This run uses the ASAP7 PDK with modified .lib files. The gates' delay, capacitance and power values were changed, so the results differ from those of the original ASAP7. The other PDK files (.lef, .gds, wire RC) are unchanged.

==> config.mk <==
export PLATFORM = asap7
export DESIGN_NAME = ecc_lockstep_chk_pipe
export DESIGN_NICKNAME = d
export VERILOG_FILES = /design/src/rtl/ecc_pkg.sv /design/src/rtl/ecc_secded_dec.sv /design/src/rtl/ecc_lockstep_chk_pipe.sv
export SDC_FILE = /design/constraint.sdc
export NUM_CORES = 1
export LEC_CHECK = 0
export BC_NLDM_LIB_FILES = /design/modified/asap7sc7p5t_AO_RVT_FF_nldm_211120.lib /design/modified/asap7sc7p5t_INVBUF_RVT_FF_nldm_220122.lib /design/modified/asap7sc7p5t_OA_RVT_FF_nldm_211120.lib /design/modified/asap7sc7p5t_SIMPLE_RVT_FF_nldm_211120.lib /design/modified/asap7sc7p5t_SEQ_RVT_FF_nldm_220123.lib
export BUFFER_PORTS_ARGS = -buffer_cell BUFx3_ASAP7_75t_R
export CAP_MARGIN = 20
export CELL_PAD_IN_SITES_DETAIL_PLACEMENT = 0
export CELL_PAD_IN_SITES_GLOBAL_PLACEMENT = 1
export CORE_ASPECT_RATIO = 0.9
export CORE_UTILIZATION = 30
export CORNER = BC
export DETAILED_ROUTE_END_ITERATION = 12
export GPL_ROUTABILITY_DRIVEN = 0
export GPL_TIMING_DRIVEN = 0
export PLACE_DENSITY_LB_ADDON = 0.25
export SLEW_MARGIN = 20
export SYNTH_ARGS = -nofsm -noshare
export SYNTH_HDL_FRONTEND = slang
export SYNTH_SLANG_ARGS = --single-unit
==> constraint.sdc <==
# times in ps, capacitances in fF
create_clock -name clk -period 440 [get_ports clk]
set_input_delay 44 -clock clk [delete_from_list [all_inputs] [get_ports clk]]
set_output_delay 44 -clock clk [all_outputs]
set_load 0.5 [all_outputs]
==> src/rtl/ecc_pkg.sv <==
// Shared SECDED definitions: check-width helper, H-matrix column generator
// and the decoder result record used by the lockstep checker.
package ecc_pkg;

    // Upper bound on data width; the result mask is sized to it so the
    // record can be compared as a whole between the two decoders.
    localparam int ECC_MASK_W = 64;

    typedef struct packed {
        logic [ECC_MASK_W-1:0] mask;  // correction mask, 1 = flip this data bit
        logic                  sbit;  // single-bit (correctable) error
        logic                  dbit;  // double-bit (uncorrectable) error
    } dec_res_t;

    // Smallest check width p with 2^(p-1) >= data_width + p
    // (extended Hamming: p-1 position bits plus one overall-parity bit).
    function automatic int parity_width(input int data_width);
        int p;
        p = 2;
        while ((1 << (p - 1)) < data_width + p) p++;
        return p;
    endfunction

    // H-matrix column for data bit idx: the idx-th non-power-of-two
    // Hamming position (3,5,6,7,9,...). Check bit j sits at position 2^j,
    // and every column additionally carries the overall-parity row.
    function automatic int data_pos(input int idx);
        int pos;
        int n;
        pos = 2;
        n   = -1;
        while (n < idx) begin
            pos++;
            if ((pos & (pos - 1)) != 0) n++;
        end
        return pos;
    endfunction

endpackage

==> src/rtl/ecc_secded_dec.sv <==
// Combinational extended-Hamming SECDED decoder. Produces a correction mask
// and single/double error flags; bypass forces a clean result.
module ecc_secded_dec
    import ecc_pkg::*;
#(
    parameter int DATA_WIDTH   = 62,
    parameter int PARITY_WIDTH = 8
) (
    input  logic [DATA_WIDTH-1:0]   data,
    input  logic [PARITY_WIDTH-1:0] parity,
    input  logic                    bypass,
    output dec_res_t                res
);

    logic [DATA_WIDTH-1:0][PARITY_WIDTH-1:0] h_col;
    logic [PARITY_WIDTH-1:0]                 syn;

    // Elaboration-time H-matrix columns for the data bits
    for (genvar i = 0; i < DATA_WIDTH; i++) begin : g_col
        assign h_col[i] = {1'b1, (PARITY_WIDTH-1)'(data_pos(i))};
    end

    // Syndrome: XOR of the columns of every set data and check bit
    always_comb begin
        syn = '0;
        for (int i = 0; i < DATA_WIDTH; i++)
            if (data[i]) syn = syn ^ h_col[i];
        for (int j = 0; j < PARITY_WIDTH - 1; j++)
            if (parity[j]) syn = syn ^ {1'b1, (PARITY_WIDTH-1)'(1 << j)};
        if (parity[PARITY_WIDTH-1]) syn = syn ^ {1'b1, {(PARITY_WIDTH-1){1'b0}}};
    end

    // Classify: odd overall parity = single error, even with a nonzero
    // position = double error. Check-bit hits flag sbit with an empty mask.
    always_comb begin
        res = '0;
        if (!bypass) begin
            res.sbit = syn[PARITY_WIDTH-1];
            res.dbit = ~syn[PARITY_WIDTH-1] & (|syn[PARITY_WIDTH-2:0]);
            for (int i = 0; i < DATA_WIDTH; i++)
                res.mask[i] = (syn == h_col[i]);
        end
    end

endmodule

==> src/rtl/ecc_lockstep_chk_pipe.sv <==
// Two-stage lockstep SECDED checker: two identical decoders see every word;
// any disagreement is an ECC logic fault and the raw word is forwarded.
// Includes saturating event counters, sticky fault status and an interrupt.
module ecc_lockstep_chk_pipe
    import ecc_pkg::*;
#(
    parameter int DATA_WIDTH   = 62,
    parameter int PARITY_WIDTH = 8,
    parameter int CNT_WIDTH    = 8
) (
    input  logic                    clk,
    input  logic                    rst_n,
    input  logic                    in_vld,
    input  logic [DATA_WIDTH-1:0]   data_in,
    input  logic [PARITY_WIDTH-1:0] parity_in,
    input  logic                    bypass,
    input  logic                    ecc_fault_detc_en,
    input  logic                    inj_en,
    input  logic [DATA_WIDTH-1:0]   inj_mask,
    input  logic                    stat_clr,
    output logic                    out_vld,
    output logic [DATA_WIDTH-1:0]   data_out,
    output logic                    sbit_err,
    output logic                    dbit_err,
    output logic                    ecc_fault,
    output logic                    fault_sticky,
    output logic                    fault_irq,
    output logic [CNT_WIDTH-1:0]    sbit_cnt,
    output logic [CNT_WIDTH-1:0]    dbit_cnt,
    output logic [CNT_WIDTH-1:0]    fault_cnt
);

    localparam int STAGES = 2;
    localparam int NUM_CNT = 3;

    logic [STAGES:1]                vld_pipe;
    logic [DATA_WIDTH-1:0]          s1_data;
    logic [DATA_WIDTH-1:0]          s1_inj_mask;
    logic [PARITY_WIDTH-1:0]        s1_parity;
    logic                           s1_bypass;
    logic                           s1_en;
    logic                           s1_inj_en;
    logic [DATA_WIDTH-1:0]          dec1_data;
    dec_res_t                       res0;
    dec_res_t                       res1;
    logic                           cmp_ok;
    logic                           v1;
    logic [NUM_CNT-1:0]             evt;
    logic [NUM_CNT-1:0][CNT_WIDTH-1:0] cnt;

    assign v1      = vld_pipe[1];
    assign out_vld = vld_pipe[STAGES];

    // Valid shift register; reset drops any words in flight
    always_ff @(posedge clk or negedge rst_n) begin
        if (!rst_n) vld_pipe <= '0;
        else        vld_pipe <= {vld_pipe[STAGES-1:1], in_vld};
    end

    // Stage 1: capture the word and its controls only on accepted cycles
    always_ff @(posedge clk or negedge rst_n) begin
        if (!rst_n) begin
            s1_data     <= '0;
            s1_parity   <= '0;
            s1_bypass   <= 1'b0;
            s1_en       <= 1'b0;
            s1_inj_en   <= 1'b0;
            s1_inj_mask <= '0;
        end else if (in_vld) begin
            s1_data     <= data_in;
            s1_parity   <= parity_in;
            s1_bypass   <= bypass;
            s1_en       <= ecc_fault_detc_en;
            s1_inj_en   <= inj_en;
            s1_inj_mask <= inj_mask;
        end
    end

    // Injection perturbs only decoder 1 so self-test produces a mismatch
    assign dec1_data = s1_data ^ (s1_inj_en ? s1_inj_mask : '0);

    ecc_secded_dec #(.DATA_WIDTH(DATA_WIDTH), .PARITY_WIDTH(PARITY_WIDTH)) u_dec0 (
        .data   (s1_data),
        .parity (s1_parity),
        .bypass (s1_bypass),
        .res    (res0)
    );

    ecc_secded_dec #(.DATA_WIDTH(DATA_WIDTH), .PARITY_WIDTH(PARITY_WIDTH)) u_dec1 (
        .data   (dec1_data),
        .parity (s1_parity),
        .bypass (s1_bypass),
        .res    (res1)
    );

    assign cmp_ok = (res0 == res1);

    // Stage 2: corrected or raw data (held when idle), flags gated by valid
    always_ff @(posedge clk or negedge rst_n) begin
        if (!rst_n) begin
            data_out  <= '0;
            sbit_err  <= 1'b0;
            dbit_err  <= 1'b0;
            ecc_fault <= 1'b0;
        end else begin
            if (v1)
                data_out <= (cmp_ok | ~s1_en) ? (s1_data ^ res0.mask[DATA_WIDTH-1:0]) : s1_data;
            sbit_err  <= v1 & res0.sbit;
            dbit_err  <= v1 & res0.dbit;
            ecc_fault <= v1 & s1_en & ~cmp_ok;
        end
    end

    // Sticky fault with a one-shot interrupt on its rising edge; a fault
    // arriving with stat_clr keeps the sticky bit set
    always_ff @(posedge clk or negedge rst_n) begin
        if (!rst_n) begin
            fault_sticky <= 1'b0;
            fault_irq    <= 1'b0;
        end else begin
            fault_sticky <= ecc_fault | (fault_sticky & ~stat_clr);
            fault_irq    <= ecc_fault & ~fault_sticky;
        end
    end

    assign evt = {ecc_fault, dbit_err, sbit_err};

    for (genvar g = 0; g < NUM_CNT; g++) begin : g_cnt
        logic [CNT_WIDTH-1:0] cnt_q;

        // Saturating count; a clear coinciding with an event counts that event
        always_ff @(posedge clk or negedge rst_n) begin
            if (!rst_n)                      cnt_q <= '0;
            else if (stat_clr)               cnt_q <= CNT_WIDTH'(evt[g]);
            else if (evt[g] && cnt_q != '1)  cnt_q <= cnt_q + CNT_WIDTH'(1);
        end

        assign cnt[g] = cnt_q;
    end

    assign sbit_cnt  = cnt[0];
    assign dbit_cnt  = cnt[1];
    assign fault_cnt = cnt[2];

endmodule
==> asap7_excerpts/config.mk <==
# Excerpt of asap7/config.mk
# A value set with ?= is a default, which the design's own settings replace.
export DONT_USE_CELLS          = *x1p*_ASAP7* *xp*_ASAP7*
export DONT_USE_CELLS          += SDF* ICG*
export PLACE_DENSITY ?= 0.60
export MIN_ROUTING_LAYER       ?= M2
export MIN_CLK_ROUTING_LAYER   ?= M4
export MAX_ROUTING_LAYER       ?= M7
==> asap7_excerpts/tech.lef <==
# Excerpt of asap7/lef/asap7_tech_1x_201209.lef
LAYER M2
  TYPE ROUTING ;
  DIRECTION HORIZONTAL ;
  WIDTH 0.018 ;
  PITCH 0.045 0.036 ;
END M2
LAYER M3
  TYPE ROUTING ;
  DIRECTION VERTICAL ;
  PITCH 0.036 ;
  WIDTH 0.018 ;
END M3
LAYER M4
  TYPE ROUTING ;
  DIRECTION HORIZONTAL ;
  PITCH 0.048 ;
  WIDTH 0.024 ;
END M4
LAYER M5
  TYPE ROUTING ;
  DIRECTION VERTICAL ;
  PITCH 0.048 ;
  WIDTH 0.024 ;
END M5
LAYER M6
  TYPE ROUTING ;
  DIRECTION HORIZONTAL ;
  PITCH 0.064 ;
  WIDTH 0.032 ;
END M6
LAYER M7
  TYPE ROUTING ;
  DIRECTION VERTICAL ;
  PITCH 0.064 ;
  WIDTH 0.032 ;
  TYPE ROUTING ;
  DIRECTION VERTICAL ;
END M7
# Excerpt of asap7/lef/asap7sc7p5t_28_R_1x_220121a.lef
SITE asap7sc7p5t
  CLASS CORE ;
  SIZE 0.054 BY 0.270 ;
END asap7sc7p5t
==> asap7_excerpts/setRC.tcl <==
# Excerpt of asap7/setRC.tcl
# Resistance in kohm and capacitance in fF, per um of wire. Final timing uses extracted values instead.
set_layer_rc -layer M2 -resistance 4.62311E-02 -capacitance 1.84542E-01
set_layer_rc -layer M3 -resistance 3.63251E-02 -capacitance 1.53955E-01
set_layer_rc -layer M4 -resistance 2.03083E-02 -capacitance 1.89434E-01
set_layer_rc -layer M5 -resistance 1.93005E-02 -capacitance 1.71593E-01
set_layer_rc -layer M6 -resistance 1.18619E-02 -capacitance 1.76146E-01
set_layer_rc -layer M7 -resistance 1.25311E-02 -capacitance 1.47030E-01
set_wire_rc -signal -resistance 3.23151E-02 -capacitance 1.73323E-01
set_wire_rc -clock -resistance 5.13971E-02 -capacitance 1.44549E-01
==> asap7_excerpts/modified/cells.lib <==
/* Modified .lib (not the original ASAP7 values) */
/* An excerpt, not the whole library; the values are the modified ones that the flow read. Cells:
   for some kinds of gate, the type with the most total area after synthesis (run 1). Some cells of
   the worst setup path after layout (run 1) are included. Some of that path's arcs have their delay
   table, with only the index points near the path's slews and loads. Of an arc's conditions, only
   those that set its delay on the path are kept. Further tables are examples, with their first few
   index points only. All files have the units and conditions of the first. Everything else is left
   out. */
/* /design/modified/asap7sc7p5t_AO_RVT_FF_nldm_211120.lib (modified) */
library (asap7sc7p5t_AO_RVT_FF_nldm_211120) {
  delay_model : table_lookup;
  capacitive_load_unit (1,ff);
  leakage_power_unit : "1pW";
  time_unit : "1ps";
  voltage_unit : "1V";
  nom_voltage : 0.77;
  lu_table_template (delay_template_7x7_x1) {
    variable_1 : input_net_transition;
    variable_2 : total_output_net_capacitance;
  }
  cell (AO211x2_ASAP7_75t_R) {
    area : 0.23328;
    pin (Y) {
      direction : output;
      function : "(A1 * A2) + (B) + (C)";
      timing () {
        related_pin : "B";
        timing_sense : positive_unate;
        timing_type : combinational;
        when : "(A1 * !A2 * !C)";
        cell_fall (delay_template_7x7_x1) {
          index_1 ("5, 10, 20");
          index_2 ("1.44, 2.88, 5.76");
          values ( \
            "9.14139, 10.4909, 12.7181", \
            "9.75839, 11.1001, 13.3322", \
            "10.9434, 12.2849, 14.5143" \
          );
        }
      }
    }
    pin (A1) {
      direction : input;
      capacitance : 0.99904;
    }
    pin (A2) {
      direction : input;
      capacitance : 0.946684;
    }
    pin (B) {
      direction : input;
      capacitance : 0.903784;
    }
    pin (C) {
      direction : input;
      capacitance : 0.944065;
    }
  }
  cell (AO21x1_ASAP7_75t_R) {
    area : 0.08748;
    leakage_power () {
      value : 63.1516;
    }
    pin (Y) {
      direction : output;
      function : "(A1 * A2) + (B)";
    }
    pin (A1) {
      direction : input;
      capacitance : 0.620008;
    }
    pin (A2) {
      direction : input;
      capacitance : 0.634173;
    }
    pin (B) {
      direction : input;
      capacitance : 0.634463;
    }
  }
}
/* /design/modified/asap7sc7p5t_INVBUF_RVT_FF_nldm_220122.lib (modified) */
library (asap7sc7p5t_INVBUF_RVT_FF_nldm_211120) {
  lu_table_template (delay_template_7x7_x1) {
    variable_1 : input_net_transition;
    variable_2 : total_output_net_capacitance;
  }
  cell (BUFx2_ASAP7_75t_R) {
    area : 0.0729;
    leakage_power () {
      value : 38.2706;
    }
    pin (Y) {
      direction : output;
      function : "A";
    }
    pin (A) {
      direction : input;
      capacitance : 0.467404;
    }
  }
  cell (BUFx6f_ASAP7_75t_R) {
    area : 0.1458;
    pin (Y) {
      direction : output;
      function : "A";
      timing () {
        related_pin : "A";
        timing_sense : positive_unate;
        timing_type : combinational;
        cell_rise (delay_template_7x7_x1) {
          index_1 ("5, 10, 20, 40");
          index_2 ("5.76, 11.52, 23.04");
          values ( \
            "10.689, 13.1271, 17.6051", \
            "11.9896, 14.4066, 18.8827", \
            "14.1101, 16.5375, 21.0408", \
            "17.0326, 19.5209, 24.0226" \
          );
        }
      }
    }
    pin (A) {
      direction : input;
      capacitance : 1.07986;
    }
  }
  cell (INVx1_ASAP7_75t_R) {
    area : 0.04374;
    leakage_power () {
      value : 27.3976;
    }
    pin (Y) {
      direction : output;
      function : "!A";
      timing () {
        related_pin : "A";
        timing_sense : negative_unate;
        timing_type : combinational;
        cell_rise (delay_template_7x7_x1) {
          index_1 ("5, 10, 20");
          index_2 ("0.72, 1.44, 2.88");
          values ( \
            "3.75808, 5.18704, 7.98518", \
            "4.82754, 6.40386, 9.18939", \
            "6.34103, 8.43486, 11.7342" \
          );
        }
      }
    }
    pin (A) {
      direction : input;
      capacitance : 0.50595;
    }
  }
}
/* /design/modified/asap7sc7p5t_OA_RVT_FF_nldm_211120.lib (modified) */
library (asap7sc7p5t_OA_RVT_FF_nldm_211120) {
  lu_table_template (delay_template_7x7_x1) {
    variable_1 : input_net_transition;
    variable_2 : total_output_net_capacitance;
  }
  cell (OA21x2_ASAP7_75t_R) {
    area : 0.10206;
    leakage_power () {
      value : 100.634;
    }
    pin (Y) {
      direction : output;
      function : "(A1 * B) + (A2 * B)";
      timing () {
        related_pin : "B";
        timing_sense : positive_unate;
        timing_type : combinational;
        when : "(A1 * !A2)";
        cell_rise (delay_template_7x7_x1) {
          index_1 ("10, 20");
          index_2 ("1.44, 2.88");
          values ( \
            "10.1118, 11.6159", \
            "11.1696, 12.6716" \
          );
        }
      }
    }
    pin (A1) {
      direction : input;
      capacitance : 0.43285;
    }
    pin (A2) {
      direction : input;
      capacitance : 0.453943;
    }
    pin (B) {
      direction : input;
      capacitance : 0.445425;
    }
  }
}
/* /design/modified/asap7sc7p5t_SIMPLE_RVT_FF_nldm_211120.lib (modified) */
library (asap7sc7p5t_SIMPLE_RVT_FF_nldm_250407) {
  lu_table_template (delay_template_7x7) {
    variable_1 : input_net_transition;
    variable_2 : total_output_net_capacitance;
  }
  power_lut_template (power_template_7x7) {
    variable_1 : input_transition_time;
    variable_2 : total_output_net_capacitance;
  }
  cell (AND2x2_ASAP7_75t_R) {
    area : 0.08748;
    cell_leakage_power : 54.8337;
    leakage_power () {
      value : 54.8337;
    }
    pin (Y) {
      direction : output;
      function : "(A * B)";
    }
    pin (A) {
      direction : input;
      capacitance : 0.520285;
    }
    pin (B) {
      direction : input;
      capacitance : 0.53085;
    }
  }
  cell (AND4x1_ASAP7_75t_R) {
    area : 0.10206;
    pin (Y) {
      direction : output;
      function : "(A * B * C * D)";
      timing () {
        related_pin : "A";
        timing_sense : positive_unate;
        timing_type : combinational;
        cell_rise (delay_template_7x7) {
          index_1 ("5, 10");
          index_2 ("0.72, 1.44, 2.88");
          values ( \
            "13.324, 15.3437, 18.7341", \
            "14.1343, 16.1531, 19.535" \
          );
        }
      }
    }
    pin (A) {
      direction : input;
      capacitance : 0.604983;
    }
    pin (B) {
      direction : input;
      capacitance : 0.56475;
    }
    pin (C) {
      direction : input;
      capacitance : 0.563142;
    }
    pin (D) {
      direction : input;
      capacitance : 0.579652;
    }
  }
  cell (NAND2x1_ASAP7_75t_R) {
    area : 0.08748;
    cell_leakage_power : 58.4182;
    leakage_power () {
      value : 58.4182;
    }
    pin (Y) {
      direction : output;
      function : "(!A) + (!B)";
    }
    pin (A) {
      direction : input;
      capacitance : 0.798445;
    }
    pin (B) {
      direction : input;
      capacitance : 0.799607;
    }
  }
  cell (NAND3x1_ASAP7_75t_R) {
    area : 0.16038;
    pin (Y) {
      direction : output;
      function : "(!A) + (!B) + (!C)";
      timing () {
        related_pin : "A";
        timing_sense : negative_unate;
        timing_type : combinational;
        cell_rise (delay_template_7x7) {
          index_1 ("5, 10");
          index_2 ("2.88, 5.76");
          values ( \
            "9.75747, 15.4523", \
            "10.8896, 16.6343" \
          );
        }
      }
    }
    pin (A) {
      direction : input;
      capacitance : 1.0513;
    }
    pin (B) {
      direction : input;
      capacitance : 1.02265;
    }
    pin (C) {
      direction : input;
      capacitance : 0.986723;
    }
  }
  cell (NOR2x1_ASAP7_75t_R) {
    area : 0.08748;
    cell_leakage_power : 25.2301;
    leakage_power () {
      value : 25.2301;
    }
    pin (Y) {
      direction : output;
      function : "(!A * !B)";
      internal_power () {
        related_pin : "B";
        rise_power (power_template_7x7) {
          index_1 ("5, 10");
          index_2 ("0.72, 1.44, 2.88");
          values ( \
            "0.54781, 0.56047, 0.570652", \
            "0.533735, 0.544234, 0.55807" \
          );
        }
      }
    }
    pin (A) {
      direction : input;
      capacitance : 0.860658;
    }
    pin (B) {
      direction : input;
      capacitance : 0.87231;
    }
  }
  cell (NOR3x1_ASAP7_75t_R) {
    area : 0.16038;
    pin (Y) {
      direction : output;
      function : "(!A * !B * !C)";
      timing () {
        related_pin : "A";
        timing_sense : negative_unate;
        timing_type : combinational;
        cell_fall (delay_template_7x7) {
          index_1 ("10, 20");
          index_2 ("0.72, 1.44, 2.88, 5.76");
          values ( \
            "8.16111, 10.0797, 13.7104, 20.6746", \
            "10.0675, 12.6201, 16.7785, 23.7905" \
          );
        }
      }
    }
    pin (A) {
      direction : input;
      capacitance : 1.13383;
    }
    pin (B) {
      direction : input;
      capacitance : 1.10323;
    }
    pin (C) {
      direction : input;
      capacitance : 1.07219;
    }
  }
  cell (OR3x1_ASAP7_75t_R) {
    area : 0.08748;
    cell_leakage_power : 51.6928;
    leakage_power () {
      value : 51.6928;
    }
    pin (Y) {
      direction : output;
      function : "(A) + (B) + (C)";
    }
    pin (A) {
      direction : input;
      capacitance : 0.68638;
    }
    pin (B) {
      direction : input;
      capacitance : 0.643846;
    }
    pin (C) {
      direction : input;
      capacitance : 0.678581;
    }
  }
  cell (OR4x1_ASAP7_75t_R) {
    area : 0.10206;
    pin (Y) {
      direction : output;
      function : "(A) + (B) + (C) + (D)";
      timing () {
        related_pin : "D";
        timing_sense : positive_unate;
        timing_type : combinational;
        cell_fall (delay_template_7x7) {
          index_1 ("20, 40");
          index_2 ("1.44, 2.88, 5.76");
          values ( \
            "20.8502, 24.0475, 29.4252", \
            "22.5079, 25.7513, 31.1749" \
          );
        }
      }
    }
    pin (A) {
      direction : input;
      capacitance : 0.689777;
    }
    pin (B) {
      direction : input;
      capacitance : 0.644327;
    }
    pin (C) {
      direction : input;
      capacitance : 0.642951;
    }
    pin (D) {
      direction : input;
      capacitance : 0.661965;
    }
  }
  cell (TIEHIx1_ASAP7_75t_R) {
    area : 0.04374;
    cell_leakage_power : 0.371884;
    leakage_power () {
      value : 0.371884;
    }
    pin (H) {
      direction : output;
      function : "1";
    }
  }
  cell (XNOR2x1_ASAP7_75t_R) {
    area : 0.17496;
    pin (Y) {
      direction : output;
      function : "(A * B) + (!A * !B)";
      timing () {
        related_pin : "B";
        timing_sense : positive_unate;
        timing_type : combinational;
        when : "A";
        cell_rise (delay_template_7x7) {
          index_1 ("5, 10");
          index_2 ("0.72, 1.44, 2.88");
          values ( \
            "9.02299, 9.93397, 11.4806", \
            "9.60593, 10.5141, 12.0631" \
          );
        }
      }
    }
    pin (A) {
      direction : input;
      capacitance : 1.5131;
    }
    pin (B) {
      direction : input;
      capacitance : 1.52932;
    }
  }
  cell (XNOR2x2_ASAP7_75t_R) {
    area : 0.16038;
    cell_leakage_power : 61.746;
    leakage_power () {
      value : 61.746;
    }
    pin (Y) {
      direction : output;
      function : "(A * B) + (!A * !B)";
      internal_power () {
        related_pin : "B";
        rise_power (power_template_7x7) {
          index_1 ("5, 10, 20");
          index_2 ("1.44, 2.88, 5.76");
          values ( \
            "1.70408, 1.73097, 1.75379", \
            "1.6878, 1.71308, 1.7373", \
            "1.67793, 1.70372, 1.72816" \
          );
        }
      }
    }
    pin (A) {
      direction : input;
      capacitance : 0.974016;
    }
    pin (B) {
      direction : input;
      capacitance : 0.912906;
    }
  }
}
/* /design/modified/asap7sc7p5t_SEQ_RVT_FF_nldm_220123.lib (modified) */
library (asap7sc7p5t_SEQ_RVT_FF_nldm_220123) {
  lu_table_template (delay_template_7x7) {
    variable_1 : input_net_transition;
    variable_2 : total_output_net_capacitance;
  }
  power_lut_template (passive_power_template_7x1) {
    variable_1 : input_transition_time;
  }
  cell (DFFASRHQNx1_ASAP7_75t_R) {
    area : 0.37908;
    leakage_power () {
      value : 80.0818;
    }
    pin (QN) {
      direction : output;
      function : "IQN";
      timing () {
        related_pin : "CLK";
        timing_sense : non_unate;
        timing_type : rising_edge;
        cell_rise (delay_template_7x7) {
          index_1 ("5, 10, 20");
          index_2 ("5.76, 11.52");
          values ( \
            "45.9064, 59.406", \
            "47.1577, 60.6877", \
            "49.3805, 62.9054" \
          );
        }
      }
    }
    pin (CLK) {
      direction : input;
      capacitance : 0.488057;
      internal_power () {
        when : "(!D * !RESETN * !SETN * !QN)";
        rise_power (passive_power_template_7x1) {
          index_1 ("5, 10, 20");
          values ( \
            "0.431505, 0.425261, 0.419214" \
          );
        }
      }
    }
    pin (D) {
      direction : input;
      capacitance : 0.604726;
    }
    pin (RESETN) {
      direction : input;
      capacitance : 0.778822;
    }
    pin (SETN) {
      direction : input;
      capacitance : 1.12953;
    }
    ff (IQN,IQNN) {
      clear : "!SETN";
      clocked_on : "CLK";
      next_state : "!D";
      preset : "!RESETN";
    }
  }
}
(results with the modified .lib)
# [Cells and area after synthesis (run 1), for the excerpt's cell types]
[synth_cells_by_type] lib_cell="DFFASRHQNx1" count=228 area_um2=86.430
[synth_cells_by_type] lib_cell="XNOR2x2" count=299 area_um2=47.954
[synth_cells_by_type] lib_cell="NOR2x1" count=185 area_um2=16.184
[synth_cells_by_type] lib_cell="AO21x1" count=176 area_um2=15.396
[synth_cells_by_type] lib_cell="XNOR2x1" count=69 area_um2=12.072
[synth_cells_by_type] lib_cell="AND2x2" count=122 area_um2=10.673
[synth_cells_by_type] lib_cell="OA21x2" count=73 area_um2=7.450
[synth_cells_by_type] lib_cell="BUFx2" count=95 area_um2=6.926
[synth_cells_by_type] lib_cell="INVx1" count=107 area_um2=4.680
[synth_cells_by_type] lib_cell="NAND2x1" count=52 area_um2=4.549
[synth_cells_by_type] lib_cell="AO211x2" count=18 area_um2=4.199
[synth_cells_by_type] lib_cell="OR3x1" count=36 area_um2=3.149
[synth_cells_by_type] lib_cell="NOR3x1" count=13 area_um2=2.085
[synth_cells_by_type] lib_cell="BUFx6f" count=12 area_um2=1.750
[synth_cells_by_type] lib_cell="AND4x1" count=15 area_um2=1.531
[synth_cells_by_type] lib_cell="OR4x1" count=13 area_um2=1.327
[synth_cells_by_type] lib_cell="NAND3x1" count=5 area_um2=0.802
[synth_cells_by_type] lib_cell="TIEHIx1" count=1 area_um2=0.044
[synth_cells_by_type] lib_cell="other types (25)" count=362 area_um2=43.259
[synth_cells_by_type] lib_cell="all cells" count=1881 area_um2=270.459

# [Worst setup path after layout (run 1), arc by arc]
# With extracted wires. A load is pins plus wire; the timer also models wire resistance, so a delay can differ from the table's value at that load.
[layout_path_start] path_kind="register to register" launch_clk_at_ps=50.9
[layout_arcs] lib_cell="DFFASRHQNx1" pins="CLK to QN" edges="rise to rise" wire_delay_in_ps=0.0 input_transition_ps=9.5 load_cap_fF=7.97 arc_delay_ps=51.8
[layout_arcs] lib_cell="XOR2x2" pins="B to Y" edges="rise to rise" wire_delay_in_ps=0.6 input_transition_ps=47.9 load_cap_fF=8.98 arc_delay_ps=26.1
[layout_arcs] lib_cell="AND3x1" pins="A to Y" edges="rise to rise" wire_delay_in_ps=5.6 input_transition_ps=27.7 load_cap_fF=3.42 arc_delay_ps=20.8
[layout_arcs] lib_cell="NOR3x1" pins="A to Y" edges="rise to fall" wire_delay_in_ps=0.2 input_transition_ps=17.8 load_cap_fF=2.35 arc_delay_ps=14.5
[layout_arcs] lib_cell="OR4x1" pins="D to Y" edges="fall to fall" wire_delay_in_ps=0.2 input_transition_ps=24.8 load_cap_fF=1.59 arc_delay_ps=21.5
[layout_arcs] lib_cell="AND3x1" pins="C to Y" edges="fall to fall" wire_delay_in_ps=0.2 input_transition_ps=10.0 load_cap_fF=2.00 arc_delay_ps=11.4
[layout_arcs] lib_cell="AO211x2" pins="B to Y" edges="fall to fall" wire_delay_in_ps=0.3 input_transition_ps=8.9 load_cap_fF=3.40 arc_delay_ps=11.1
[layout_arcs] lib_cell="NAND3x1" pins="A to Y" edges="fall to rise" wire_delay_in_ps=0.6 input_transition_ps=7.6 load_cap_fF=3.68 arc_delay_ps=11.7
[layout_arcs] lib_cell="AND5x1" pins="B to Y" edges="rise to rise" wire_delay_in_ps=0.4 input_transition_ps=23.2 load_cap_fF=1.65 arc_delay_ps=22.8
[layout_arcs] lib_cell="OA21x2" pins="B to Y" edges="rise to rise" wire_delay_in_ps=0.1 input_transition_ps=12.2 load_cap_fF=1.11 arc_delay_ps=10.0
[layout_arcs] lib_cell="BUFx6f" pins="A to Y" edges="rise to rise" wire_delay_in_ps=0.1 input_transition_ps=4.5 load_cap_fF=8.32 arc_delay_ps=10.7
[layout_arcs] lib_cell="BUFx6f" pins="A to Y" edges="rise to rise" wire_delay_in_ps=2.1 input_transition_ps=12.4 load_cap_fF=10.70 arc_delay_ps=13.2
[layout_arcs] lib_cell="AO21x1" pins="A1 to Y" edges="rise to rise" wire_delay_in_ps=3.1 input_transition_ps=16.0 load_cap_fF=1.12 arc_delay_ps=8.2
[layout_arcs] lib_cell="AND4x1" pins="A to Y" edges="rise to rise" wire_delay_in_ps=0.2 input_transition_ps=5.9 load_cap_fF=0.77 arc_delay_ps=13.6
[layout_arcs] lib_cell="AND4x1" pins="A to Y" edges="rise to rise" wire_delay_in_ps=0.1 input_transition_ps=7.4 load_cap_fF=1.12 arc_delay_ps=14.8
[layout_arcs] lib_cell="AND4x1" pins="C to Y" edges="rise to rise" wire_delay_in_ps=0.2 input_transition_ps=9.0 load_cap_fF=1.59 arc_delay_ps=17.5
[layout_arcs] lib_cell="AND4x2" pins="A to Y" edges="rise to rise" wire_delay_in_ps=0.3 input_transition_ps=11.1 load_cap_fF=11.29 arc_delay_ps=28.7
[layout_arcs] lib_cell="BUFx6f" pins="A to Y" edges="rise to rise" wire_delay_in_ps=1.5 input_transition_ps=31.1 load_cap_fF=6.93 arc_delay_ps=15.9
[layout_arcs] lib_cell="OA211x2" pins="A2 to Y" edges="rise to rise" wire_delay_in_ps=0.7 input_transition_ps=9.8 load_cap_fF=1.70 arc_delay_ps=12.1
[layout_arcs] lib_cell="XNOR2x1" pins="B to Y" edges="rise to rise" wire_delay_in_ps=0.2 input_transition_ps=6.6 load_cap_fF=0.83 arc_delay_ps=9.3
[layout_arcs] lib_cell="AO21x2" pins="A2 to Y" edges="rise to rise" wire_delay_in_ps=0.1 input_transition_ps=11.6 load_cap_fF=0.80 arc_delay_ps=8.6
[layout_capture] arrival_time_ps=421.9 required_time_ps=478.2 path_slack_ps=56.3

(results with the modified .lib)
==> results.py, run 1 <==
metrics = {
    "run_status": {
        "status": "finished, final reports clean",
    },
    "global_route": {
        "grt.total_usage_pct": 9.33,
        "grt_pass1_wl_microns": 11700,
        "grt_max_degree": 73,
        "grt.overflow.total": 0,
        "grt_pass1_vias": 18400,
    },
    "power": {
        "peakVddDrop_mv": 14.5,
        "power.leakage_nw": 105,
        "power_density_nw_per_um2": 25800,
    },
    "clocking": {
        "cts.htree.levels": 1,
        "cts_made_buffers": 17,
        "cts_resized": 0,
        "cts_setup_buffers": 0,
        "clk_path_buf_depth": 3,
        "clk_latency_ps": 58,
        "hold_buffers": 238,
        "cts_root_buf": "BUFx8",
        "clkSinkCount": 228,
        "cts_tree": "done",
        "clk_pin_slew_worst_paths_ps": 13,
    },
    "routing": {
        "detail_route.iter0.violations": 496,
        "highest_layer": "M5",
        "wl_per_cell_microns": 2.85,
        "wl_m4_microns": 660,
        "routed-wl-m3_microns": 3810,
        "wl_microns": 8180,
        "wl_m2_microns": 3540,
        "route.detailed.drc": 0,
        "drtAntennaViolNets": 0,
        "num_vias": 20400,
        "first_pass_iters": 4,
        "via_per_inst": 7.11,
    },
    "setup_path": {
        "end_kind": "register",
        "worstPathRequired_ps": 478,
        "cpLargestDelayFamily": "simple AND/OR/NAND/NOR gates",
        "critPathSlowestCell": "DFFASRHQNx1",
        "crit_type": "register to register",
        "max_stage_delay_ps": 52,
        "crit_fanout": 10,
        "crit_arrival_ps": 422,
        "crit_path_start_kind": "register",
        "path_buf_inv": 3,
        "worstPathCellList": "XOR2x2, AND3x1, NOR3x1, OR4x1, AND3x1, AO211x2, NAND3x1, AND5x1, OA21x2, BUFx6f, BUFx6f, AO21x1, AND4x1, AND4x1, AND4x1, AND4x2, BUFx6f, OA211x2, XNOR2x1, AO21x2",
    },
    "timing": {
        "skew_ps": 9.49,
        "period_needed_ps": 384,
        "setup_tns_ps": 0,
        "hold_viol": 0,
        "rsz0062_at_grt": "no",
        "clock.fmax_ghz": 2.61,
        "slew-limit-headroom_pct": 27.6,
        "worst_pin_slew_ps": 232,
        "finalCritPeriodShare_pct": 87.2,
        "setup_violations": 0,
        "slew_violations": 0,
    },
    "run": {
        "maxCapViolations": 0,
    },
    "placed_design": {
        "place_inst": 2604,
        "numPortBuffers": 230,
        "dp_hpwl_microns": 6530,
    },
    "synthesis": {
        "synthArstFlopShare_pct": 100,
        "synth.cell_area_sq_um": 270,
        "ys_ff_latch": 228,
        "synth_fa_ha_area_share_pct": 0,
        "synth_cells": 1881,
        "post_synth.cell_area_avg_sq_um": 0.144,
        "yosysTopAreaCell": "DFFASRHQNx1",
        "synthTopCellsByCount": "299 x XNOR2x2, 228 x DFFASRHQNx1, 185 x NOR2x1",
        "ys_seq_area_share_pct": 32.0,
        "ys.flop_type": "DFFASRHQNx1",
        "synth.area.top_cells": "DFFASRHQNx1 32%, XNOR2x2 18%, NOR2x1 6.0%, AO21x1 5.7%, XNOR2x1 4.5%",
        "synth_comb_area_leader": "XOR/XNOR gates",
        "yosys_warnings": 1,
        "ys_types": 43,
        "synth_compound_area_share_pct": 18.3,
        "synth.most_common_cell": "XNOR2x2",
        "synth-simple-area-share_pct": 19.3,
        "synth_xor_xnor_area_share_pct": 24.3,
        "yosysTopAreaCellShare_pct": 32.0,
    },
    "final_layout": {
        "final_util_pct": 37.3,
        "antenna_cells": 0,
        "fill_cells": 4479,
        "nNetsFinal": 2737,
        "syn_to_final_growth_pct": 23.3,
        "final_cells": 2872,
        "drive_above_1_share_pct": 50.4,
    },
    "floorplan": {
        "dieArea_sq_um": 1030,
        "start_util_pct": 30.2,
        "rows": 105,
        "die_width_microns": 33.6,
        "die_y_microns": 30.5,
        "design.core.area_sq_um": 896,
        "ios": 231,
    },
    "min_path": {
        "min_path_type": "input port to register",
    },
}
## power by group
group | switching (mW) | internal (mW) | leakage (nW) | total (mW)
sequential | 0.0702 | 0.926 | 10.9 | 0.996
combinational | 3.21 | 3.63 | 91.6 | 6.84
clock | 0.304 | 0.456 | 2.99 | 0.760
total | 3.59 | 5.01 | 105 | 8.60
## routing by layer
metal,global-route usage [%],vias up
M1,-,7380
M2,23.7,11700
M3,18.3,1220
M4,2.20,164
M5,1.21,0
M6,0,0
M7,0,-
## final timing paths
kind / endpoint / startpoint / cells after the start / slack [ps]
worst min-delay path: s1_data[48]$_DFFE_PN0P_ / data_in[48] / 3 / 3
worst max register to register: data_out[32]$_DFFE_PN0P_ / s1_data[34]$_DFFE_PN0P_ / 20 / 56
worst max-delay path: data_out[32]$_DFFE_PN0P_ / s1_data[34]$_DFFE_PN0P_ / 20 / 56
max in group asynchronous: s1_data[4]$_DFFE_PN0P_ / rst_n / 4 / 293
worst min register to register: fault_irq$_DFF_PN0_ / fault_sticky$_DFF_PN0_ / 1 / 32
min in group asynchronous: dbit_cnt[0]$_DFFE_PN0P_ / rst_n / 2 / 6
## placed cells by master, fill, tap and decap left out, types with 5 or more instances in the layout
cell / instances
XNOR2x1: 69
BUFx3: 249
NOR2x1: 185
TIEHIx1: 228
BUFx6f: 12
XOR2x2: 34
OA22x2: 7
AO211x2: 18
AO221x1: 5
AO32x1: 10
OR4x1: 13
AND3x1: 49
AO21x1: 176
NAND2x1: 52
AO31x2: 5
BUFx4f: 7
NOR3x1: 13
OR5x1: 20
AND2x2: 122
INVx1: 107
BUFx16f: 17
OA211x2: 59
XNOR2x2: 299
OR2x2: 15
BUFx2: 333
AOI21x1: 13
AND4x1: 15
NAND3x1: 5
OAI21x1: 32
DFFASRHQNx1: 228
OR3x1: 36
AOI22x1: 8
OA21x2: 73
AO21x2: 39
AND5x1: 20
## kinds of logic after synthesis
group | count (synthesis)
and+or+nand+nor | 553
DFF | 228
buffers and inverters | 243
other | 1
AOI/OAI and AO/OA | 452
xor gates and xnor gates | 404
## area by class of cell
type	instances	area [sq um]	area share, %
tie cells	228	9.97	2.99
clock buffers	20	5.32	1.60
clock inverters	10	1.76	0.529
flip-flops and latches	228	86.4	25.9
inverters	107	4.68	1.40
plain buffers	136	11.8	3.53
well taps	263	7.67	2.30
repair buffers	471	38.5	11.5
multi-input cells	1409	168	50.2
## metrics by stage
step	instance area, sq um	power [mW]	setup slack (ps)	hold WS (ps)
6_report	334	8.60	56.3	3.46
5_1_grt	334	8.79	49.9	1.12
4_1_cts	334	8.53	55.7	0.0290
3_5_place_dp	309	7.70	65.2	32.6
3_3_place_gp	308	7.70	64.3	31.8
2_1_floorplan	280	6.73	103	30.1
## state kept, by name, indices dropped and copies added, names as in the netlist, 2 cells and up
register	count
data_out	62
dbit_cnt	8
s1_inj_mask	62
vld_pipe	2
sbit_cnt	8
s1_parity	8
fault_cnt	8
s1_data	62
## tightest hold or removal path, stage by stage
cell and delay (ps):
BUFx2 9, BUFx3 9, AO21x1 7
(Power assumes the default switching activity.)
==> run 2, diff against run 1 <==
--- a/config.mk
+++ b/config.mk
@@ -5,6 +5,7 @@
 export SDC_FILE = /design/constraint.sdc
 export NUM_CORES = 1
 export LEC_CHECK = 0
+export ABC_AREA = 1
 export BC_NLDM_LIB_FILES = /design/modified/asap7sc7p5t_AO_RVT_FF_nldm_211120.lib /design/modified/asap7sc7p5t_INVBUF_RVT_FF_nldm_220122.lib /design/modified/asap7sc7p5t_OA_RVT_FF_nldm_211120.lib /design/modified/asap7sc7p5t_SIMPLE_RVT_FF_nldm_211120.lib /design/modified/asap7sc7p5t_SEQ_RVT_FF_nldm_220123.lib
 export BUFFER_PORTS_ARGS = -buffer_cell BUFx3_ASAP7_75t_R
 export CAP_MARGIN = 20
(results with the modified .lib)
==> results.py, run 2 <==
metrics = {
    "setup_path": {
        "worstPathRequired_ps": 480,
        "max_stage_delay_ps": 33,
        "cpMostUsedCell": "NAND2x1",
        "crit_fanout": 10,
        "critPathSlowestCell": "DFFASRHQNx1",
        "end_kind": "register",
        "crit_type": "register to register",
        "crit_arrival_ps": 443,
        "crit_path_start_kind": "register",
    },
    "final_layout": {
        "syn_to_final_growth_pct": 19.8,
        "drive_above_1_share_pct": 36.5,
        "final_cells": 3692,
        "antenna_cells": 0,
        "layout_common_cells": "408 x INVx1, 404 x XOR2x2, 401 x NAND2x1",
        "reg_top3": "data_out x62, s1_data x62, s1_inj_mask x62",
        "mostFrequentLayoutCell": "INVx1",
        "final_util_pct": 36.4,
        "nNetsFinal": 3529,
        "fin_area_sq_um": 400,
    },
    "placed_design": {
        "dpl_cell_area_sq_um": 373,
        "numPortBuffers": 230,
        "place_inst": 3401,
        "dp_hpwl_microns": 8490,
    },
    "global_route": {
        "m4_usage_pct": 1.92,
        "grt_pass1_wl_microns": 14600,
        "grt.total_usage_pct": 9.79,
        "grt_pass1_vias": 21900,
        "grt_max_degree": 79,
        "grt_util_m3_pct": 19.4,
        "grt.overflow.total": 0,
        "busiest_layer": "M2",
        "grt_use_m2_pct": 24.8,
    },
    "timing": {
        "skew_ps": 8.26,
        "worst_pin_slew_ps": 212,
        "slew-limit-headroom_pct": 33.6,
        "slew_violations": 0,
        "rsz0062_at_grt": "no",
        "setup_violations": 0,
        "hold_viol": 0,
        "clock.fmax_ghz": 2.48,
        "fin_hold_ws_ps": 2.74,
        "period_needed_ps": 403,
        "finalCritPeriodShare_pct": 91.7,
        "setup_tns_ps": 0,
    },
    "clocking": {
        "clk_latency_ps": 58,
        "hold_buffers": 260,
        "cts_resized": 0,
        "clkSinkCount": 228,
        "cts.htree.levels": 1,
        "clk_pin_slew_worst_paths_ps": 14,
        "cts_setup_buffers": 0,
        "cts_root_buf": "BUFx8",
        "clk_path_buf_depth": 3,
        "cts_made_buffers": 18,
        "cts_tree": "done",
    },
    "run_status": {
        "status": "finished, final reports clean",
    },
    "power": {
        "seqPwrFrac_pct": 11.0,
        "power_density_nw_per_um2": 22200,
        "power.leakage_nw": 134,
        "swShare_pct": 46.1,
        "p_int_mw": 4.78,
        "combPwrFrac_pct": 79.7,
        "pwr-share-clk_pct": 9.3,
        "net-switching-power_mw": 4.09,
        "peakVddDrop_mv": 12.6,
    },
    "synthesis": {
        "ys.flop_type": "DFFASRHQNx1",
        "synth.most_common_cell": "INVx1",
        "synthTopCellsByCount": "408 x INVx1, 404 x XOR2x2, 401 x NAND2x1",
        "post_synth.cell_area_avg_sq_um": 0.126,
        "ys_types": 36,
        "yosysTopAreaCell": "DFFASRHQNx1",
        "yosys_warnings": 1,
        "synth_cells": 2650,
        "synth.cell_area_sq_um": 334,
        "ys_ff_latch": 228,
        "synth.area.top_cells": "DFFASRHQNx1 26%, XOR2x2 19%, NAND2x1 11%, OAI21x1 6.7%, AOI21x1 5.7%",
        "synthArstFlopShare_pct": 100,
        "yosysTopAreaCellShare_pct": 25.9,
        "ys_seq_area_share_pct": 25.9,
    },
    "routing": {
        "wl_microns": 10400,
        "num_vias": 24600,
        "via_per_inst": 6.66,
        "wl_per_cell_microns": 2.82,
        "drtAntennaViolNets": 0,
        "route.detailed.drc": 0,
        "detail_route.iter0.violations": 368,
        "first_pass_iters": 6,
    },
    "floorplan": {
        "ios": 231,
        "rows": 116,
        "design.core.area_sq_um": 1100,
        "start_util_pct": 30.4,
        "die_y_microns": 33.6,
        "die_width_microns": 37.2,
        "dieArea_sq_um": 1250,
    },
    "run": {
        "maxCapViolations": 0,
    },
    "min_path": {
        "min_path_type": "input port to register",
    },
}
run 2: cell types whose count changed after synthesis, moves of 57 or more:
cell,before,now
XOR2x2,34,404
NAND2x1,52,401
INVx1,107,408
XNOR2x2,299,60
OAI21x1,32,191
AOI21x1,13,163
AND2x2,122,39
XNOR2x1,69,1
OA21x2,73,14
OA211x2,59,2
run 2: worst paths after layout:
path	depth (start not counted)	from	slack, ps	end
max	30	s1_inj_en$_DFFE_PN0P_	37	data_out[47]$_DFFE_PN0P_
min	3	data_in[49]	3	s1_data[49]$_DFFE_PN0P_
min reg2reg	1	ecc_fault$_DFF_PN0_	26	fault_cnt[0]$_DFFE_PN0P_
max in group asynchronous	5	rst_n	286	s1_inj_mask[5]$_DFFE_PN0P_
min in group asynchronous	3	rst_n	13	dbit_cnt[3]$_DFFE_PN0P_
max reg2reg	30	s1_inj_en$_DFFE_PN0P_	37	data_out[47]$_DFFE_PN0P_
run 2: final cells by class:
type	instances	area [sq um]
Buffer	139	11.6
Clock buffer	22	5.96
Clock inverter	9	1.53
Fill cell	5867	700
Inverter	441	19.9
Multi-Input combinational cell	1841	216
Sequential cell	228	86.4
Tap cell	291	8.49
Tie cell	228	9.97
Timing Repair Buffer	493	40.1
run 2: layer usage:
metal  part of all wire (%)  wire [microns]
M2                       44            4610
M3                       47            4910
M4                      5.8             606
M5                      2.6             273
M6                        0               0
M7                        0               0
run 2: stage by stage:
stage	total power, mW	setup WS (ps)
finish	8.87	36.6
global route	9.17	18.6
CTS	8.90	42.4
detailed placement	8.01	47.4
global placement	8.00	46.7
floorplan	7.01	98.0
run 2: critical path, delay by kind of cell, from the launching register on:
| family | cells | cell delay, ps |
|---|---|---|
| buf+inv | 9 | 121 |
| simple gates | 12 | 113 |
| xor+xnor | 4 | 69 |
| flops | 1 | 33 |
| compound gates | 5 | 24 |
run 2: cell families after synthesis:
| kind of cell | synth area share (%) |
|---|---|
| simple gates | 21.4 |
| flops | 25.9 |
| compound gates | 20.1 |
| xor+xnor | 23.2 |
| buf+inv | 9.44 |
| other cells | 0.0131 |
run 2: power groups by stage:
stage	combinational [mW]	sequential (mW)	clock, mW
finish	7.07	0.980	0.822
global route	7.32	0.986	0.861
CTS	7.08	0.983	0.833
detailed placement	7.01	0.996	0
global placement	7.00	1.00	0
floorplan	6.03	0.981	0
==> run 3, diff against run 2 <==
--- a/config.mk
+++ b/config.mk
@@ -18,6 +18,7 @@
 export GPL_ROUTABILITY_DRIVEN = 0
 export GPL_TIMING_DRIVEN = 0
 export PLACE_DENSITY_LB_ADDON = 0.25
+export REMOVE_ABC_BUFFERS = 1
 export SLEW_MARGIN = 20
 export SYNTH_ARGS = -nofsm -noshare
 export SYNTH_HDL_FRONTEND = slang
(results with the modified .lib)
==> results.py, run 3 (synthesis results as in run 2) <==
metrics = {
    "setup_path": {
        "crit_fanout": 24,
        "max_stage_delay_ps": 34,
        "worstPathRequired_ps": 482,
        "r2r-end": "data_out[34]$_DFFE_PN0P_",
        "crit_type": "register to register",
        "regToRegStartpoint": "s1_inj_en$_DFFE_PN0P_",
        "crit_arrival_ps": 459,
        "end_kind": "register",
        "critPathSlowestCell": "DFFASRHQNx1",
        "crit_path_start_kind": "register",
        "cpMostUsedCell": "NAND2x1",
        "reg2reg_slack_ps": 23,
        "r2r_cells": 28,
    },
    "placed_design": {
        "dp_hpwl_microns": 7560,
        "numPortBuffers": 230,
    },
    "power": {
        "power.total_mw": 10.0,
        "power_density_nw_per_um2": 25100,
        "power.leakage_nw": 137,
        "peakVddDrop_mv": 12.9,
    },
    "routing": {
        "first_pass_iters": 4,
        "via_per_inst": 6.65,
        "wl_m4_microns": 534,
        "drtAntennaViolNets": 0,
        "wl_m2_microns": 4180,
        "detail_route.iter0.violations": 385,
        "route.detailed.drc": 0,
        "wl_per_cell_microns": 2.64,
        "num_vias": 24000,
        "routed-wl-m3_microns": 4640,
        "wl_microns": 9530,
    },
    "timing": {
        "hold_viol": 0,
        "finalCritPeriodShare_pct": 94.7,
        "period_needed_ps": 417,
        "worst_pin_slew_ps": 191,
        "slew_violations": 0,
        "rsz0062_at_grt": "no",
        "setup_violations": 0,
        "slew-limit-headroom_pct": 40.3,
        "skew_ps": 7.05,
        "fin_hold_ws_ps": 5.05,
        "clock.fmax_ghz": 2.40,
    },
    "global_route": {
        "grt.total_usage_pct": 8.83,
        "grt_pass1_vias": 22300,
        "grt.overflow.total": 0,
        "grt_max_degree": 89,
        "grt_pass1_wl_microns": 13600,
    },
    "floorplan": {
        "design.core.area_sq_um": 1100,
        "ios": 231,
        "die_y_microns": 33.6,
        "start_util_pct": 30.4,
        "die_width_microns": 37.2,
        "dieArea_sq_um": 1250,
        "rows": 116,
    },
    "final_layout": {
        "drive_above_1_share_pct": 35.4,
        "mostFrequentLayoutCell": "INVx1",
        "fill_cells": 5589,
        "layout_common_cells": "407 x INVx1, 404 x XOR2x2, 389 x NAND2x1",
        "nNetsFinal": 3448,
        "reg_top3": "data_out x62, s1_data x62, s1_inj_mask x62",
        "final_util_pct": 36.3,
        "antenna_cells": 0,
        "syn_to_final_growth_pct": 19.6,
    },
    "clocking": {
        "clk_latency_ps": 58,
        "cts_tree": "done",
        "cts.htree.levels": 1,
        "clk_pin_slew_worst_paths_ps": 13,
        "cts_made_buffers": 18,
        "cts_root_buf": "BUFx8",
        "clkSinkCount": 228,
        "clk_path_buf_depth": 3,
    },
    "run_status": {
        "status": "finished, final reports clean",
    },
    "min_path": {
        "worstHoldStart": "data_in[46]",
        "hold_depth": 3,
        "min_path_type": "input port to register",
        "min_to": "s1_data[46]$_DFFE_PN0P_",
    },
    "run": {
        "maxCapViolations": 0,
    },
}
-- run 3: changes by cell type in the layout (fill, tap and decap cells not counted), moves of 2 or more --
cell,delta
BUFx3,+32
NAND2x2,+12
INVx3,+2
BUFx6f,+2
NAND2x1,-12
BUFx2,-133
BUFx4f,-2
BUFx4,+2
INVx6,+2
BUFx8,+3
BUFx16f,+13
-- run 3: final cells by class --
type | instances | area (sq um) | area share [%]
Sequential cell | 228 | 86.4 | 21.7
Tap cell | 291 | 8.49 | 2.13
Timing Repair inverter | 2 | 0.233 | 0.0585
Clock inverter | 8 | 1.14 | 0.285
Multi-Input combinational cell | 1841 | 216 | 54.2
Timing Repair Buffer | 549 | 49.9 | 12.5
Inverter | 441 | 20.3 | 5.08
Clock buffer | 24 | 6.17 | 1.55
Tie cell | 228 | 9.97 | 2.50
-- run 3: worst max path at each step --
stage	end	slack (ps)	cells after the start	startpoint
detailed placement	data_out[26]$_DFFE_PN0P_	-83	27	s1_inj_en$_DFFE_PN0P_
global route	data_out[56]$_DFFE_PN0P_	10	28	s1_data[35]$_DFFE_PN0P_
floorplan	data_out[10]$_DFFE_PN0P_	-95	26	s1_inj_en$_DFFE_PN0P_
global placement	data_out[49]$_DFFE_PN0P_	-238	26	s1_inj_en$_DFFE_PN0P_
CTS	data_out[26]$_DFFE_PN0P_	7	30	s1_inj_en$_DFFE_PN0P_
finish	data_out[34]$_DFFE_PN0P_	23	28	s1_inj_en$_DFFE_PN0P_
-- run 3: stage by stage --
| step | setup TNS, ps | cell area [sq um] | worst slack [ps] | cells |
|---|---|---|---|---|
| finish | 0 | 399 | 23.3 | 3612 |
| global route | 0 | 399 | 9.56 | 3612 |
| floorplan | -5870 | 332 | -94.6 | 2738 |
| global placement | -14184 | 361 | -238 | 3259 |
| CTS | 0 | 392 | 6.69 | 3560 |
| detailed placement | -3995 | 366 | -83.0 | 3275 |
-- run 3: per-layer routing --
metal / global-route usage, % / share of wire (%) / up-vias
M2: 21.7 / 44 / 13800
M5: 1.12 / 1.9 / 0
M3: 18.2 / 49 / 938
M1: - / - / 9187
M4: 1.77 / 5.6 / 158
M7: 0 / 0 / -
M6: 0 / 0 / 0
-- run 3: critical path: cells and delay by family (launching register included) --
kind,cells,cell delay [ps]
flops,1,34
buf+inv,8,89
xor+xnor,7,115
compound gates,4,32
simple gates,9,95
-- run 3: what timing repair did --
action | 4_1_cts | 5_1_grt
setup buffers | 12 | 42
gates resized for setup | 2 | 35
endpoints found under the setup margin | 63 | 46
hold buffers | 241 | 1
endpoints found under the hold margin | 178 | 1
pin swaps | 2 | 16
cloned | 0 | 9
-- run 3: power breakdown --
part | switching, mW | internal [mW]
logic | 3.81 | 4.32
registers | 0.117 | 0.928
clock network | 0.307 | 0.515
